--- src/rtl/project_period_counter_master_if.sv ---
// ---------------------------------------------------------------------------
// project_period_counter_master_if
//
// Purpose:
//   Groups the control inputs and count outputs of the PWM master timebase
//   so the counter and its consumer share one bundle.
//
// Signals (named from the counter's point of view):
//   i_en           count enable
//   i_mode         00 stop, 01 up, 10 down, 11 up-down
//   i_sync_en      1 = o_sync permitted
//   i_sync_sel     sync event: 00 zero, 01 period, 10 compare_b, 11 zero or period
//   i_compare_b    compare value used for the compare_b sync event
//   i_period       period value P (terminal count)
//   o_period       current count (registered)
//   o_period_next  value o_period takes at the next edge (combinational)
//   o_dir          up-down direction, 0 up / 1 down (registered)
//   o_sync         one-cycle sync strobe (registered)
//
// Modports:
//   master  the counter itself (drives the o_* signals)
//   slave   the consumer / controller (drives the i_* signals)
// ---------------------------------------------------------------------------
interface project_period_counter_master_if #(
  parameter int WIDTH = 16
);

  logic             i_en;
  logic [1:0]       i_mode;
  logic             i_sync_en;
  logic [1:0]       i_sync_sel;
  logic [WIDTH-1:0] i_compare_b;
  logic [WIDTH-1:0] i_period;
  logic [WIDTH-1:0] o_period;
  logic [WIDTH-1:0] o_period_next;
  logic             o_dir;
  logic             o_sync;

  modport master (
    input  i_en,
    input  i_mode,
    input  i_sync_en,
    input  i_sync_sel,
    input  i_compare_b,
    input  i_period,
    output o_period,
    output o_period_next,
    output o_dir,
    output o_sync
  );

  modport slave (
    output i_en,
    output i_mode,
    output i_sync_en,
    output i_sync_sel,
    output i_compare_b,
    output i_period,
    input  o_period,
    input  o_period_next,
    input  o_dir,
    input  o_sync
  );

endinterface

--- src/rtl/project_period_counter_master.sv ---
// ---------------------------------------------------------------------------
// project_period_counter_master
//
// Purpose:
//   Master timebase of the PWM peripheral. Runs an up, down or up-down
//   (triangle) period counter and emits a one-cycle o_sync strobe on a
//   selectable count event. o_sync feeds the phase-enable inputs of slave
//   counters. The current and next count are exported for downstream
//   compare/duty logic.
//
// Ports:
//   i_clk    system clock, rising edge
//   i_reset  asynchronous, active-high reset
//   ctrl     project_period_counter_master_if.master bundle
//            (i_en, i_mode, i_sync_en, i_sync_sel, i_compare_b, i_period,
//             o_period, o_period_next, o_dir, o_sync)
//
// Parameters:
//   WIDTH    counter, period and compare width in bits (default 16)
//
// Configuration macro:
//   PROJECT_PERIOD_SHADOW_EN
//     defined     : the active period comes from a shadow register that
//                   only picks up i_period while idle or at a period
//                   boundary, so mid-period changes wait for the boundary.
//     not defined : i_period is used directly and applies on the next tick.
// ---------------------------------------------------------------------------
module project_period_counter_master #(
  parameter int WIDTH = 16
) (
  input  logic                           i_clk,
  input  logic                           i_reset,
  project_period_counter_master_if.master ctrl
);

  typedef enum logic [1:0] {
    MODE_STOP   = 2'b00,
    MODE_UP     = 2'b01,
    MODE_DOWN   = 2'b10,
    MODE_UPDOWN = 2'b11
  } mode_t;

  typedef enum logic [1:0] {
    SYNC_ZERO        = 2'b00,
    SYNC_PERIOD      = 2'b01,
    SYNC_COMPARE_B   = 2'b10,
    SYNC_ZERO_PERIOD = 2'b11
  } sync_sel_t;

  mode_t            mode;
  sync_sel_t        sync_sel;
  logic             tick;

  logic [WIDTH-1:0] cnt_q;
  logic [WIDTH-1:0] cnt_n;
  logic             dir_q;
  logic             dir_n;
  logic             sync_q;
  logic             sync_n;

  // p_cur is the period governing this tick; p_next is the period that
  // goes with the new count and is what the sync events compare against.
  logic [WIDTH-1:0] p_cur;
  logic [WIDTH-1:0] p_next;

  logic             evt_zero;
  logic             evt_period;
  logic             evt_compare_b;
  logic             evt_hit;

  assign mode     = mode_t'(ctrl.i_mode);
  assign sync_sel = sync_sel_t'(ctrl.i_sync_sel);
  assign tick     = ctrl.i_en && (mode != MODE_STOP);

  // Next count and direction. Without a tick everything holds. The down
  // reload always takes i_period directly: with the shadow register that
  // is the freshly loaded value, without it it is the live period anyway.
  // A zero period pins the counter at 0 counting up in every mode.
  always_comb begin
    cnt_n = cnt_q;
    dir_n = dir_q;
    if (tick) begin
      unique case (mode)
        MODE_UP: begin
          dir_n = 1'b0;
          if (cnt_q >= p_cur) begin
            cnt_n = '0;
          end else begin
            cnt_n = cnt_q + WIDTH'(1);
          end
        end
        MODE_DOWN: begin
          if (cnt_q == '0) begin
            cnt_n = ctrl.i_period;
            dir_n = (ctrl.i_period != '0);
          end else begin
            cnt_n = cnt_q - WIDTH'(1);
            dir_n = (p_cur != '0);
          end
        end
        MODE_UPDOWN: begin
          if (p_cur == '0) begin
            cnt_n = '0;
            dir_n = 1'b0;
          end else if (!dir_q && (cnt_q >= p_cur)) begin
            // Top of the triangle: P is shown for one tick only.
            cnt_n = p_cur - WIDTH'(1);
            dir_n = 1'b1;
          end else if (dir_q && (cnt_q == '0)) begin
            // Bottom of the triangle: 0 is shown for one tick only.
            cnt_n = WIDTH'(1);
            dir_n = 1'b0;
          end else if (dir_q) begin
            cnt_n = cnt_q - WIDTH'(1);
          end else begin
            cnt_n = cnt_q + WIDTH'(1);
          end
        end
        MODE_STOP: begin
        end
      endcase
    end
  end

`ifdef PROJECT_PERIOD_SHADOW_EN
  logic [WIDTH-1:0] period_q;
  logic [WIDTH-1:0] period_n;

  // Shadow period reload points: every idle cycle, and on the tick that
  // lands on the period boundary of the current mode. In down mode the
  // boundary is the reload to the new period value.
  always_comb begin
    period_n = period_q;
    if (!tick) begin
      period_n = ctrl.i_period;
    end else begin
      unique case (mode)
        MODE_UP:     if (cnt_n == '0)            period_n = ctrl.i_period;
        MODE_DOWN:   if (cnt_n == ctrl.i_period) period_n = ctrl.i_period;
        MODE_UPDOWN: if (cnt_n == '0)            period_n = ctrl.i_period;
        MODE_STOP: begin
        end
      endcase
    end
  end

  // Shadow period register.
  always_ff @(posedge i_clk or posedge i_reset) begin
    if (i_reset) begin
      period_q <= '0;
    end else begin
      period_q <= period_n;
    end
  end

  assign p_cur  = period_q;
  assign p_next = period_n;
`else
  assign p_cur  = ctrl.i_period;
  assign p_next = ctrl.i_period;
`endif

  // Sync events are judged on the new count so the strobe lines up with
  // the cycle in which o_period shows the event value. A compare_b value
  // beyond the period is never a legal event, even if a shrinking period
  // leaves the count briefly above it.
  always_comb begin
    evt_zero      = (cnt_n == '0);
    evt_period    = (cnt_n == p_next);
    evt_compare_b = (cnt_n == ctrl.i_compare_b) && (ctrl.i_compare_b <= p_next);
    evt_hit       = 1'b0;
    unique case (sync_sel)
      SYNC_ZERO:        evt_hit = evt_zero;
      SYNC_PERIOD:      evt_hit = evt_period;
      SYNC_COMPARE_B:   evt_hit = evt_compare_b;
      SYNC_ZERO_PERIOD: evt_hit = evt_zero || evt_period;
    endcase
    sync_n = tick && ctrl.i_sync_en && evt_hit;
  end

  // Count, direction and sync registers.
  always_ff @(posedge i_clk or posedge i_reset) begin
    if (i_reset) begin
      cnt_q  <= '0;
      dir_q  <= 1'b0;
      sync_q <= 1'b0;
    end else begin
      cnt_q  <= cnt_n;
      dir_q  <= dir_n;
      sync_q <= sync_n;
    end
  end

  assign ctrl.o_period      = cnt_q;
  assign ctrl.o_period_next = cnt_n;
  assign ctrl.o_dir         = dir_q;
  assign ctrl.o_sync        = sync_q;

endmodule

--- src/flat_wrapper.sv ---
// flat-port wrapper written by rule: the top's interface ports become plain ports
module project_period_counter_master_flat 
#(
  parameter int WIDTH = 16
)
  (i_clk, i_reset, ctrl_i_en, ctrl_i_mode, ctrl_i_sync_en, ctrl_i_sync_sel, ctrl_i_compare_b, ctrl_i_period, ctrl_o_period, ctrl_o_period_next, ctrl_o_dir, ctrl_o_sync);
  project_period_counter_master_if #(.WIDTH(WIDTH)) ctrl_i ();
  input  logic i_clk;
  input  logic i_reset;
  input wire logic [$bits(ctrl_i.i_en)-1:0] ctrl_i_en;
  input wire logic [$bits(ctrl_i.i_mode)-1:0] ctrl_i_mode;
  input wire logic [$bits(ctrl_i.i_sync_en)-1:0] ctrl_i_sync_en;
  input wire logic [$bits(ctrl_i.i_sync_sel)-1:0] ctrl_i_sync_sel;
  input wire logic [$bits(ctrl_i.i_compare_b)-1:0] ctrl_i_compare_b;
  input wire logic [$bits(ctrl_i.i_period)-1:0] ctrl_i_period;
  output wire logic [$bits(ctrl_i.o_period)-1:0] ctrl_o_period;
  output wire logic [$bits(ctrl_i.o_period_next)-1:0] ctrl_o_period_next;
  output wire logic [$bits(ctrl_i.o_dir)-1:0] ctrl_o_dir;
  output wire logic [$bits(ctrl_i.o_sync)-1:0] ctrl_o_sync;
  assign ctrl_i.i_en = ctrl_i_en;
  assign ctrl_i.i_mode = ctrl_i_mode;
  assign ctrl_i.i_sync_en = ctrl_i_sync_en;
  assign ctrl_i.i_sync_sel = ctrl_i_sync_sel;
  assign ctrl_i.i_compare_b = ctrl_i_compare_b;
  assign ctrl_i.i_period = ctrl_i_period;
  assign ctrl_o_period = ctrl_i.o_period;
  assign ctrl_o_period_next = ctrl_i.o_period_next;
  assign ctrl_o_dir = ctrl_i.o_dir;
  assign ctrl_o_sync = ctrl_i.o_sync;
  project_period_counter_master #(.WIDTH(WIDTH)) u_core (.i_clk(i_clk), .i_reset(i_reset), .ctrl(ctrl_i));
endmodule
--- config.mk ---
export PLATFORM = ihp-sg13g2
export DESIGN_NAME = project_period_counter_master_flat
export DESIGN_NICKNAME = d
export VERILOG_FILES = /design/src/rtl/project_period_counter_master_if.sv /design/src/rtl/project_period_counter_master.sv /design/src/flat_wrapper.sv
export SDC_FILE = /design/constraint.sdc
export NUM_CORES = 1
export LEC_CHECK = 0
export ABC_CLOCK_PERIOD_IN_PS = 2200
export BUFFER_PORTS_ARGS = -buffer_cell sg13g2_buf_2
export CAP_MARGIN = 20
export CORE_AREA = 25 25 186 189
export DETAILED_ROUTE_END_ITERATION = 16
export DIE_AREA = 0 0 211 214
export GPL_TIMING_DRIVEN = 1
export PLACE_DENSITY = 0.44
export REMOVE_ABC_BUFFERS = 1
export SLEW_MARGIN = 20
export SYNTH_ARGS = -nofsm -noshare
export SYNTH_HDL_FRONTEND = slang
export SYNTH_SLANG_ARGS = --single-unit
--- constraint.sdc ---
create_clock -name i_clk -period 2.2 [get_ports i_clk]
set_input_delay 0.22 -clock i_clk [delete_from_list [all_inputs] [get_ports i_clk]]
set_output_delay 0.22 -clock i_clk [all_outputs]
set_load 0.005 [all_outputs]
==> summary.txt, run 1 <==
Final layout
  • Most common cell after layout, fill and taps aside: buf_1
  • Share of cells above drive strength 1: 22.7%
  • Most frequent cells in the layout: buf_1 (262), buf_2 (146), nand2_1 (66)
  • # nets final: 1113
  • Design Area, Final: 11200 sq um
  • Utilization after layout: 42.9%
  • Register area: 896 sq um
  • Fillers: 1766
  • P&R area growth vs syn: 45.5%
  • # diodes: 0
  • Area of the multi-input gates: 6090 sq um

Worst setup path
  • Crit-path cells: nor2b_2 -> buf_1 -> o21ai_1 -> nand3_1 -> a21o_1 -> buf_2 -> buf_2 -> o21ai_1 -> nand2_1 -> or4_1 -> buf_2 -> xnor2_1 -> nand4_1 -> nor4_2 -> nand4_1 -> nand3_1
  • CP most frequent cell: buf_2
  • Crit Path Class: flop to flop
  • Worst R2R End: u_core.ctrl.o_sync
  • R2R setup slack: -0.14 ns
  • CP endpoint kind: flop
  • Startpoint types: flop
  • Slowest CP cell: or4_1
  • Max stage delay on crit path: 0.28 ns
  • FF-to-FF Start: u_core.ctrl.o_period[8]
  • CP max FO: 3
  • Worst Path Arrival: 2.37 ns
  • Worst R2R Path Depth: 16
  • Req. time, crit path: 2.23 ns

Pwr
  • Total power: 3.23 mW
  • Leakage power: 973 nW
  • Combinational power share: 70.2%
  • Reg power frac: 20.6%
  • Int Pwr: 1.76 mW
  • Pwr/cell area: 290 nW/um^2
  • Clock share of power: 9.3%
  • Net switching power: 1.47 mW
  • VDD IR max: 4500 uV
  • Switching share of power: 45.5%

Synth
  • Largest family of logic cells by synthesized area: simple AND/OR/NAND/NOR gates
  • Syn avg cell area: 11.1 sq um
  • Cell area after synthesis: 7670 sq um
  • Synth Warn #: 1
  • Post-synthesis simple-gate area fraction: 42.1%
  • Xor/xnor cell area share of the yosys netlist: 10.4%
  • Post-synthesis compound-gate area fraction: 23.6%
  • Syn Inst Count: 694
  • #FFs+latches synth: 18
  • Largest cells by area after synthesis: dfrbpq_1 (11%), xnor2_1 (8.1%), o21ai_1 (7.4%)
  • Post-synth top area share: 11.5%
  • Sequential-to-total area share from yosys stat: 11.5%
  • Post-synthesis mux area share: 0.709%
  • Post-synthesis cell type count: 38
  • Cell taking the most area after synthesis: dfrbpq_1

Clocking
  • Clock buffer depth: 2
  • Clock sink total: 18
  • Clock Latency Late Sink: 0.15 ns
  • TritonCTS buffer count: 5
  • H-tree levels: 2
  • Clock Pin Slew Worst Setup and Hold Paths: 0.03 ns
  • Cell chosen for the clock root: buf_8
  • CTS tree: built

Floorplanning
  • Die X: 211 um
  • TAP cells: 0
  • I/O pins: 74
  • Die Area: 45200 sq um
  • Site Rows: 43
  • CORE AREA: 26100 sq um
  • Initial Util: 29.4%
  • Die H: 214 um

Timing
  • Final setup viols: 8
  • Final worst-path cycle share: 106%
  • Worst relative slew slack: 88.1%
  • Hold Slack: 0.379 ns
  • Worst-margin pin slew: 0.299 ns
  • Tmin final: 2.34 ns
  • Max Transition Viols Final: 0
  • Setup ws final: -0.141 ns
  • Final hold vios: 0
  • Max-fanout violation count: 0
  • Worst Skew: 0.00716 ns
  • Unrepaired setup endpoints after global routing: yes
  • Max frequency: 427 MHz

Route
  • Initial DRC count: 534
  • Routed vias: 6900
  • Final WL: 34.4 mm
  • Via density: 6.43
  • Post-route DRC: 0
  • Routed len/inst: 32.0 um
  • Final ANT Viol Nets: 0
  • TritonRoute pass-1 iters: 4

Place
  • Routability cong.: 0.576
  • DP Wirelength: 29.1 mm
  • Port Buffers: 73
  • Placed Area: 10100 sq um

Global routing
  • Vias in the first global route: 6558
  • Largest net degree at the start of global routing: 9
  • First-pass GRT wire length: 48.7 mm
  • Total grt overflow: 0
  • Initial antenna violation count: 0
  • Gr usage total: 9.77%

Status
  • Failing checks: setup timing
  • Status: finished with violations

Flow run
  • Max Cap Violations: 0

Hold path
  • Hold WC Path Type: input port to asynchronous set/reset pin
==> per-stage QoR <==
| stage | TNS [ns] | std cells | setup WS (ns) |
|---|---|---|---|
| after global routing | -2.21 | 1073 | -0.286 |
| final | -0.441 | 1073 | -0.141 |
| after CTS | -0.321 | 1040 | -0.122 |
| after floorplan | -0.0865 | 626 | -0.0865 |
| after global placement | -0.291 | 1002 | -0.289 |
| after detailed placement | -0.352 | 1002 | -0.288 |
==> timing repair <==
| item | in CTS | in global routing |
|---|---|---|
| pin swaps | 34 | 65 |
| setup buffers | 31 | 37 |
| resized for setup | 33 | 55 |
| hold buffers | 0 | 0 |
| endpoints found under the hold margin | 0 | 0 |
| endpoints found under the setup margin | 14 | 17 |
| gates cloned | 0 | 0 |
==> per-layer routing <==
metal / track usage, % / up-vias / wire length, um
Metal1: - / 3257 / -
Metal2: 22.9 / 3243 / 15800
Metal3: 16.1 / 382 / 15600
Metal4: 0.776 / 18 / 2780
Metal5: 0.115 / - / 223
==> power by group through the flow <==
| stage | sequential, mW | clock (mW) | combinational [mW] |
|---|---|---|---|
| 2_1_floorplan | 0.701 | 0 | 0.794 |
| 3_3_place_gp | 0.661 | 0 | 1.96 |
| 3_5_place_dp | 0.660 | 0 | 1.96 |
| 4_1_cts | 0.664 | 0.304 | 2.06 |
| 5_1_grt | 0.676 | 0.319 | 2.44 |
| 6_report | 0.666 | 0.299 | 2.27 |
==> state kept, by name, summed over array words and instances (netlist names) <==
signal and cells:
u_core.ctrl.o_dir 1, u_core.ctrl.o_sync 1, u_core.ctrl.o_period 16
==> critical path: cells and delay by family, from the launching register on <==
family,cells,cell delay [ns]
AND/OR/NAND/NOR,8,1.18
flip-flops,1,0.20
AO/OA/AOI/OAI,3,0.39
buffers and inverters,4,0.37
XOR/XNOR,1,0.10
==> cells in the mapped netlist, drive strengths merged <==
library cell,count
nand3,32
nor4,26
dfrbpq,18
buf,68
nand2,72
nor2b,20
and2,10
a21o,13
a221oi,24
nor2,58
a21oi,46
xor2,12
or2,3
a22oi,26
o21ai,63
mux2,3
inv,35
and3,7
nand4,27
nor3,38
or4,12
xnor2,43
nand2b,25
and4,5
nand3b,3
or3,5
==> worst max path at each step <==
stage / from / to / slack [ns] / cells past startpoint
global placement: ctrl_i_period[9] / u_core.ctrl.o_sync / -0.29 / 16
CTS: u_core.ctrl.o_period[8] / u_core.ctrl.o_sync / -0.12 / 16
finish: u_core.ctrl.o_period[8] / u_core.ctrl.o_sync / -0.14 / 16
global route: u_core.ctrl.o_period[8] / u_core.ctrl.o_sync / -0.29 / 16
floorplan: ctrl_i_mode[0] / u_core.ctrl.o_sync / -0.09 / 11
detailed placement: ctrl_i_period[9] / u_core.ctrl.o_sync / -0.29 / 15
==> cell families after synthesis <==
family,count (synthesis)
and+or+nand+nor,343
AOI/OAI and AO/OA,172
buffers and inverters,103
xor gates and xnor gates,55
DFF,18
muxes,3
==> area by class of cell <==
| type | instances | area share, % |
|---|---|---|
| multi-input combinational | 573 | 54.5 |
| inverter | 35 | 1.72 |
| clock buffer | 5 | 1.06 |
| sequential | 18 | 8.03 |
| timing repair buffer | 440 | 34.6 |
| clock inverter | 2 | 0.0975 |
No activity file was read; power rests on OpenSTA's default activity.
==> run 2: changes to the inputs <==
ABC_CLOCK_PERIOD_IN_PS = 2400   (was 2200)
CORE_AREA = 18 18 179 182   (was 25 25 186 189)
DIE_AREA = 0 0 197 200   (was 0 0 211 214)
PLACE_DENSITY = 0.43   (was 0.44)
clock period = 2.4 ns   (was 2.2 ns; I/O delays follow)
==> summary.txt, run 2 (synthesis gave the netlist of run 1 again) <==
Worst setup path
  • FF-to-FF Start: u_core.ctrl.o_period[9] (was u_core.ctrl.o_period[8])
  • R2R setup slack: -0.04 ns (was -0.14 ns)
  • CP endpoint kind: flop (unchanged)
  • Req. time, crit path: 2.43 ns (was 2.23 ns)
  • Worst R2R Path Depth: 13 (was 16)
  • Crit Path Class: flop to flop (unchanged)
  • Startpoint types: flop (unchanged)
  • CP max FO: 3 (unchanged)
  • Worst R2R End: u_core.ctrl.o_sync (unchanged)
  • Worst Path Arrival: 2.47 ns (was 2.37 ns)

Pwr
  • VDD IR max: 5310 uV (was 4500 uV)
  • Total power: 2.64 mW (was 3.23 mW)
  • Pwr/cell area: 266 nW/um^2 (was 290 nW/um^2)
  • Leakage power: 1030 nW (was 973 nW)

Timing
  • Setup_tns: -0.0379 ns (was -0.441 ns)
  • Tmin final: 2.44 ns (was 2.34 ns)
  • Max-fanout violation count: 0 (unchanged)
  • Final hold vios: 0 (unchanged)
  • Final worst-path cycle share: 102% (was 106%)
  • Setup ws final: -0.0379 ns (was -0.141 ns)
  • Worst relative slew slack: 86.7% (was 88.1%)
  • Unrepaired setup endpoints after global routing: yes (unchanged)
  • Max Transition Viols Final: 0 (unchanged)
  • Worst-margin pin slew: 0.334 ns (was 0.299 ns)
  • Max frequency: 410 MHz (was 427 MHz)
  • Final setup viols: 1 (was 8)
  • Worst Skew: 0.00595 ns (was 0.00716 ns)
  • Hold Slack: 0.354 ns (was 0.379 ns)

Route
  • Routed len/inst: 33.6 um (was 32.0 um)
  • Initial DRC count: 535 (was 534)
  • Via density: 6.64 (was 6.43)
  • Final ANT Viol Nets: 0 (unchanged)
  • Routed vias: 6313 (was 6900)
  • Final WL: 32.0 mm (was 34.4 mm)
  • Post-route DRC: 0 (unchanged)
  • TritonRoute pass-1 iters: 6 (was 4)

Clocking
  • Clock sink total: 18 (unchanged)
  • H-tree levels: 2 (unchanged)
  • Clock buffer depth: 2 (unchanged)
  • Cell chosen for the clock root: buf_8 (unchanged)
  • Hold buffers post-CTS: 0 (unchanged)
  • Clock Latency Late Sink: 0.15 ns (about the same)
  • CTS tree: built (unchanged)
  • TritonCTS buffer count: 5 (unchanged)
  • Clock Pin Slew Worst Setup and Hold Paths: 0.03 ns (about the same)

Global routing
  • Vias in the first global route: 6051 (was 6558)
  • Gr usage total: 10.5% (was 9.77%)
  • Total grt overflow: 0 (unchanged)
  • Initial antenna violation count: 0 (unchanged)
  • Largest net degree at the start of global routing: 9 (unchanged)
  • First-pass GRT wire length: 45.4 mm (was 48.7 mm)

Place
  • Dpl ws: -0.217 ns (was -0.288 ns)
  • DP Wirelength: 27.4 mm (was 29.1 mm)
  • Port Buffers: 73 (unchanged)
  • Placed Area: 9340 sq um (was 10100 sq um)
  • Routability cong.: 0.579 (was 0.576)

Final layout
  • # nets final: 991 (was 1113)
  • Register area: 900 sq um (was 896 sq um)
  • Fillers: 1860 (was 1766)
  • Most common cell after layout, fill and taps aside: buf_1 (unchanged)
  • Area of the multi-input gates: 5950 sq um (was 6090 sq um)
  • Design Area, Final: 9890 sq um (was 11200 sq um)
  • Largest register FFs: 16 (unchanged)
  • # diodes: 0 (unchanged)
  • Most frequent cells in the layout: buf_1 (191), buf_2 (110), nand2_1 (70) (was buf_1 (262), buf_2 (146), nand2_1 (66))
  • Share of cells above drive strength 1: 18.1% (was 22.7%)
  • P&R area growth vs syn: 28.9% (was 45.5%)

Status
  • Status: finished with violations (unchanged)
  • Failing checks: setup timing (unchanged)

Floorplanning
  • Die X: 197 um (was 211 um)
  • Die Area: 39400 sq um (was 45200 sq um)
  • Die H: 200 um (was 214 um)
  • Site Rows: 43 (unchanged)
  • Initial Util: 29.4% (unchanged)
  • I/O pins: 74 (unchanged)
  • CORE AREA: 26100 sq um (unchanged)
  • TAP cells: 0 (unchanged)

Hold path
  • Hold WC Path Type: input port to asynchronous set/reset pin (unchanged)

Flow run
  • Max Cap Violations: 0 (unchanged)
run 2: changes by cell type in the layout (fill, tap and decap cells not counted), moves of 6 or more:
cell     before  now
a21oi_2      17    6
buf_8        24   15
buf_1       262  191
a21oi_1      29   40
buf_4        13    7
buf_2       146  110
run 2: power by group:
| group | total [mW] | switching (mW) | internal, mW |
|---|---|---|---|
| Combinational | 1.73 | 1.02 | 0.708 |
| Clock | 0.280 | 0.122 | 0.157 |
| Sequential | 0.627 | 0.0997 | 0.528 |
run 2: worst max path at each step:
stage,startpoint,to,slack (ns)
after floorplan,ctrl_i_mode[0],u_core.ctrl.o_sync,0.09
after global placement,ctrl_i_period[9],u_core.ctrl.o_sync,-0.23
after detailed placement,ctrl_i_period[9],u_core.ctrl.o_sync,-0.22
after CTS,u_core.ctrl.o_period[8],u_core.ctrl.o_sync,0.01
after global routing,u_core.ctrl.o_period[9],u_core.ctrl.o_sync,-0.10
final,u_core.ctrl.o_period[9],u_core.ctrl.o_sync,-0.04
run 2: metal layers:
layer | wire [um] | vias up | global-route usage (%) | part of all wire [%]
Metal4 | 2220 | 12 | 0.483 | 6.9
Metal5 | 76 | - | 0 | 0.24
Metal1 | - | 3016 | - | -
Metal3 | 15100 | 311 | 17.9 | 47
Metal2 | 14600 | 2974 | 24.3 | 46
run 2: cell type report:
| class | instances | area share (%) |
|---|---|---|
| multi-input combinational | 573 | 60.1 |
| clock inverter | 2 | 0.110 |
| timing repair buffer | 318 | 27.5 |
| clock buffer | 5 | 1.19 |
| sequential | 18 | 9.10 |
| inverter | 35 | 1.96 |
run 2: through the flow:
stage,cells,utilization [%]
5_1_grt,951,38.0
3_3_place_gp,908,35.9
6_report,951,38.0
3_5_place_dp,908,35.9
2_1_floorplan,626,-
4_1_cts,920,36.6
run 2: worst max-delay path, stage by stage (launching register included):
cell	delay, ns
dfrbpq_2	0.19
xor2_1	0.13
nor4_2	0.22
nand4_1	0.17
a21o_2	0.20
buf_8	0.09
a221oi_1	0.24
nor3_1	0.08
a221oi_1	0.23
buf_8	0.14
xnor2_1	0.16
nand4_1	0.17
or4_1	0.23
nand3_1	0.04
run 2: what timing repair did:
action	4_1_cts	5_1_grt
gates resized for setup	4	25
pin swaps	8	35
setup endpoints to repair	2	12
setup buffers	5	32
==> run 3: changes to the inputs <==
BUFFER_PORTS_ARGS = default   (was -buffer_cell sg13g2_buf_2)
DONT_BUFFER_PORTS = 1   (was default)
PLACE_DENSITY = 0.39   (was 0.43)
==> summary.txt, run 3 (synthesis gave the netlist of run 1 again) <==
Final layout
  • P&R area growth vs syn: 13.1% (was 28.9%)
  • Share of cells above drive strength 1: 10.9% (was 18.1%)
  • # diodes: 0 (unchanged)
  • # nets final: 850 (was 991)
  • Most common cell after layout, fill and taps aside: buf_1 (unchanged)
  • Largest register FFs: 16 (unchanged)
  • Utilization after layout: 33.3% (was 38.0%)
  • Most frequent cells in the layout: buf_1 (133), nand2_1 (70), o21ai_1 (63) (was buf_1 (191), buf_2 (110), nand2_1 (70))
  • Non-Filler Instances: 810 (was 951)

Clocking
  • Cell chosen for the clock root: buf_8 (unchanged)
  • Clock buffer depth: 2 (unchanged)
  • Hold buffers post-CTS: 0 (unchanged)
  • Clock Pin Slew Worst Setup and Hold Paths: 0.03 ns (about the same)
  • Clock sink total: 18 (unchanged)
  • Clock Latency Late Sink: 0.15 ns (about the same)
  • TritonCTS buffer count: 5 (unchanged)
  • CTS tree: built (unchanged)
  • H-tree levels: 2 (unchanged)

Floorplanning
  • Die Area: 39400 sq um (unchanged)
  • Die H: 200 um (unchanged)
  • Die X: 197 um (unchanged)
  • Site Rows: 43 (unchanged)
  • TAP cells: 0 (unchanged)
  • Initial Util: 29.4% (unchanged)
  • CORE AREA: 26100 sq um (unchanged)
  • I/O pins: 74 (unchanged)

Global routing
  • First-pass GRT wire length: 45.8 mm (was 45.4 mm)
  • GR peak layer: Metal2 (unchanged)
  • Metal4 Use GR: 1.14% (was 0.483%)
  • Largest net degree at the start of global routing: 13 (was 9)
  • Total grt overflow: 0 (unchanged)
  • Metal3 usage: 18.6% (was 17.9%)
  • Vias in the first global route: 5737 (was 6051)
  • GR Util Metal2: 24.3% (about the same)
  • Initial antenna violation count: 0 (unchanged)
  • Gr usage total: 10.8% (was 10.5%)

Pwr
  • Leakage power: 1100 nW (was 1030 nW)
  • VDD IR max: 3790 uV (was 5310 uV)
  • Int Pwr: 1.27 mW (was 1.39 mW)
  • Clock share of power: 11.4% (was 10.6%)
  • Switching share of power: 48.1% (was 47.1%)
  • Combinational power share: 62.9% (was 65.6%)
  • Pwr/cell area: 281 nW/um^2 (was 266 nW/um^2)
  • Net switching power: 1.17 mW (was 1.24 mW)
  • Reg power frac: 25.7% (was 23.8%)

Route
  • Final ANT Viol Nets: 0 (unchanged)
  • Via density: 7.46 (was 6.64)
  • Routed len/inst: 40.0 um (was 33.6 um)
  • Routed vias: 6045 (was 6313)
  • Post-route DRC: 0 (unchanged)
  • Initial DRC count: 473 (was 535)
  • TritonRoute pass-1 iters: 5 (was 6)
  • Final WL: 32.4 mm (was 32.0 mm)

Worst setup path
  • Worst Path Arrival: 2.42 ns (was 2.47 ns)
  • R2R setup slack: 0.02 ns (was -0.04 ns)
  • Startpoint types: flop (unchanged)
  • CP endpoint kind: flop (unchanged)
  • Slowest CP cell: dfrbpq_1 (was a221oi_1)
  • CP Buf/Inv Count: 4 (was 2)
  • Max stage delay on crit path: 0.23 ns (was 0.24 ns)
  • Req. time, crit path: 2.43 ns (about the same)
  • Top delay family on crit path: compound AO/OA/AOI/OAI gates (was simple AND/OR/NAND/NOR gates)
  • Crit Path Class: flop to flop (unchanged)
  • Crit-path cells: buf_4 -> o21ai_1 -> nand3_1 -> a21o_2 -> o21ai_1 -> buf_1 -> buf_2 -> nand4_1 -> a221oi_1 -> buf_8 -> xnor2_1 -> nand4_1 -> or4_1 -> nand3_1 (was xor2_1 -> nor4_2 -> nand4_1 -> a21o_2 -> buf_8 -> a221oi_1 -> nor3_1 -> a221oi_1 -> buf_8 -> xnor2_1 -> nand4_1 -> or4_1 -> nand3_1)
  • CP max FO: 8 (was 3)

Place
  • DP Wirelength: 27.0 mm (was 27.4 mm)
  • Port Buffers: 0 (was 73)
  • Placed insts: 780 (was 908)
  • Routability cong.: 0.556 (was 0.579)

Timing
  • Worst Skew: 0.00310 ns (was 0.00595 ns)
  • Setup_tns: 0 ns (was -0.0379 ns)
  • Final hold vios: 0 (unchanged)
  • Max Transition Viols Final: 0 (unchanged)
  • Max-fanout violation count: 0 (unchanged)
  • Hold Slack: 0.303 ns (was 0.354 ns)
  • Max frequency: 420 MHz (was 410 MHz)
  • Tmin final: 2.38 ns (was 2.44 ns)
  • Worst-margin pin slew: 0.472 ns (was 0.334 ns)
  • Final worst-path cycle share: 99.3% (was 102%)
  • Final setup viols: 0 (was 1)
  • Worst relative slew slack: 81.2% (was 86.7%)
  • Unrepaired setup endpoints after global routing: yes (unchanged)

Status
  • Status: finished, final reports clean (was finished with violations)

Flow run
  • Max Cap Violations: 0 (unchanged)

Hold path
  • Hold WC Path Type: input port to flop (was input port to asynchronous set/reset pin)
-- run 3: path summary, 6_finish.rpt --
check / from / end / cells after the start
worst min register to register: u_core.ctrl.o_period[6] / u_core.ctrl.o_period[6] / 3
worst min-delay path: ctrl_i_period[9] / u_core.ctrl.o_sync / 3
min in group asynchronous: i_reset / u_core.ctrl.o_period[8] / 1
worst max register to register: u_core.ctrl.o_period[9] / u_core.ctrl.o_sync / 14
max in group asynchronous: i_reset / u_core.ctrl.o_period[1] / 2
worst max-delay path: u_core.ctrl.o_period[9] / u_core.ctrl.o_sync / 14
-- run 3: repair_timing --
item	CTS	global route
endpoints found under the setup margin	1	9
setup buffers	2	21
pin swaps	1	23
gates resized for setup	0	28
-- run 3: cell type report --
cell class | instances | area, sq um
Multi-Input combinational cell | 573 | 5970
Clock inverter | 2 | 10.9
Sequential cell | 18 | 893
Clock buffer | 5 | 118
Fill cell | 1853 | 17400
Timing Repair Buffer | 177 | 1500
Inverter | 35 | 192
-- run 3: power by group through the flow --
stage	Clock (mW)	Sequential [mW]	Combinational (mW)
5_1_grt	0.296	0.639	1.67
3_5_place_dp	0	0.621	1.42
2_1_floorplan	0	0.643	0.728
6_report	0.278	0.627	1.53
4_1_cts	0.281	0.617	1.44
3_3_place_gp	0	0.619	1.45
-- run 3: worst min-delay path: cells and delay by family --
kind | cells | cell delay [ns]
AND/OR/NAND/NOR | 2 | 0.12
XOR/XNOR | 1 | 0.05
-- run 3: layer usage --
| layer | up-vias | wire (um) |
|---|---|---|
| Metal2 | 2947 | 14100 |
| Metal5 | - | 173 |
| Metal4 | 14 | 2490 |
| Metal1 | 2731 | - |
| Metal3 | 353 | 15600 |
-- run 3: stage by stage --
| step | area (sq um) | setup slack [ns] | power (mW) |
|---|---|---|---|
| floorplan | 6970 | 0.0935 | 1.37 |
| global placement | 8220 | -0.0268 | 2.06 |
| detailed placement | 8220 | 0.00257 | 2.05 |
| CTS | 8370 | 0.0283 | 2.34 |
| global route | 8680 | -0.105 | 2.60 |
| finish | 8680 | 0.0166 | 2.44 |
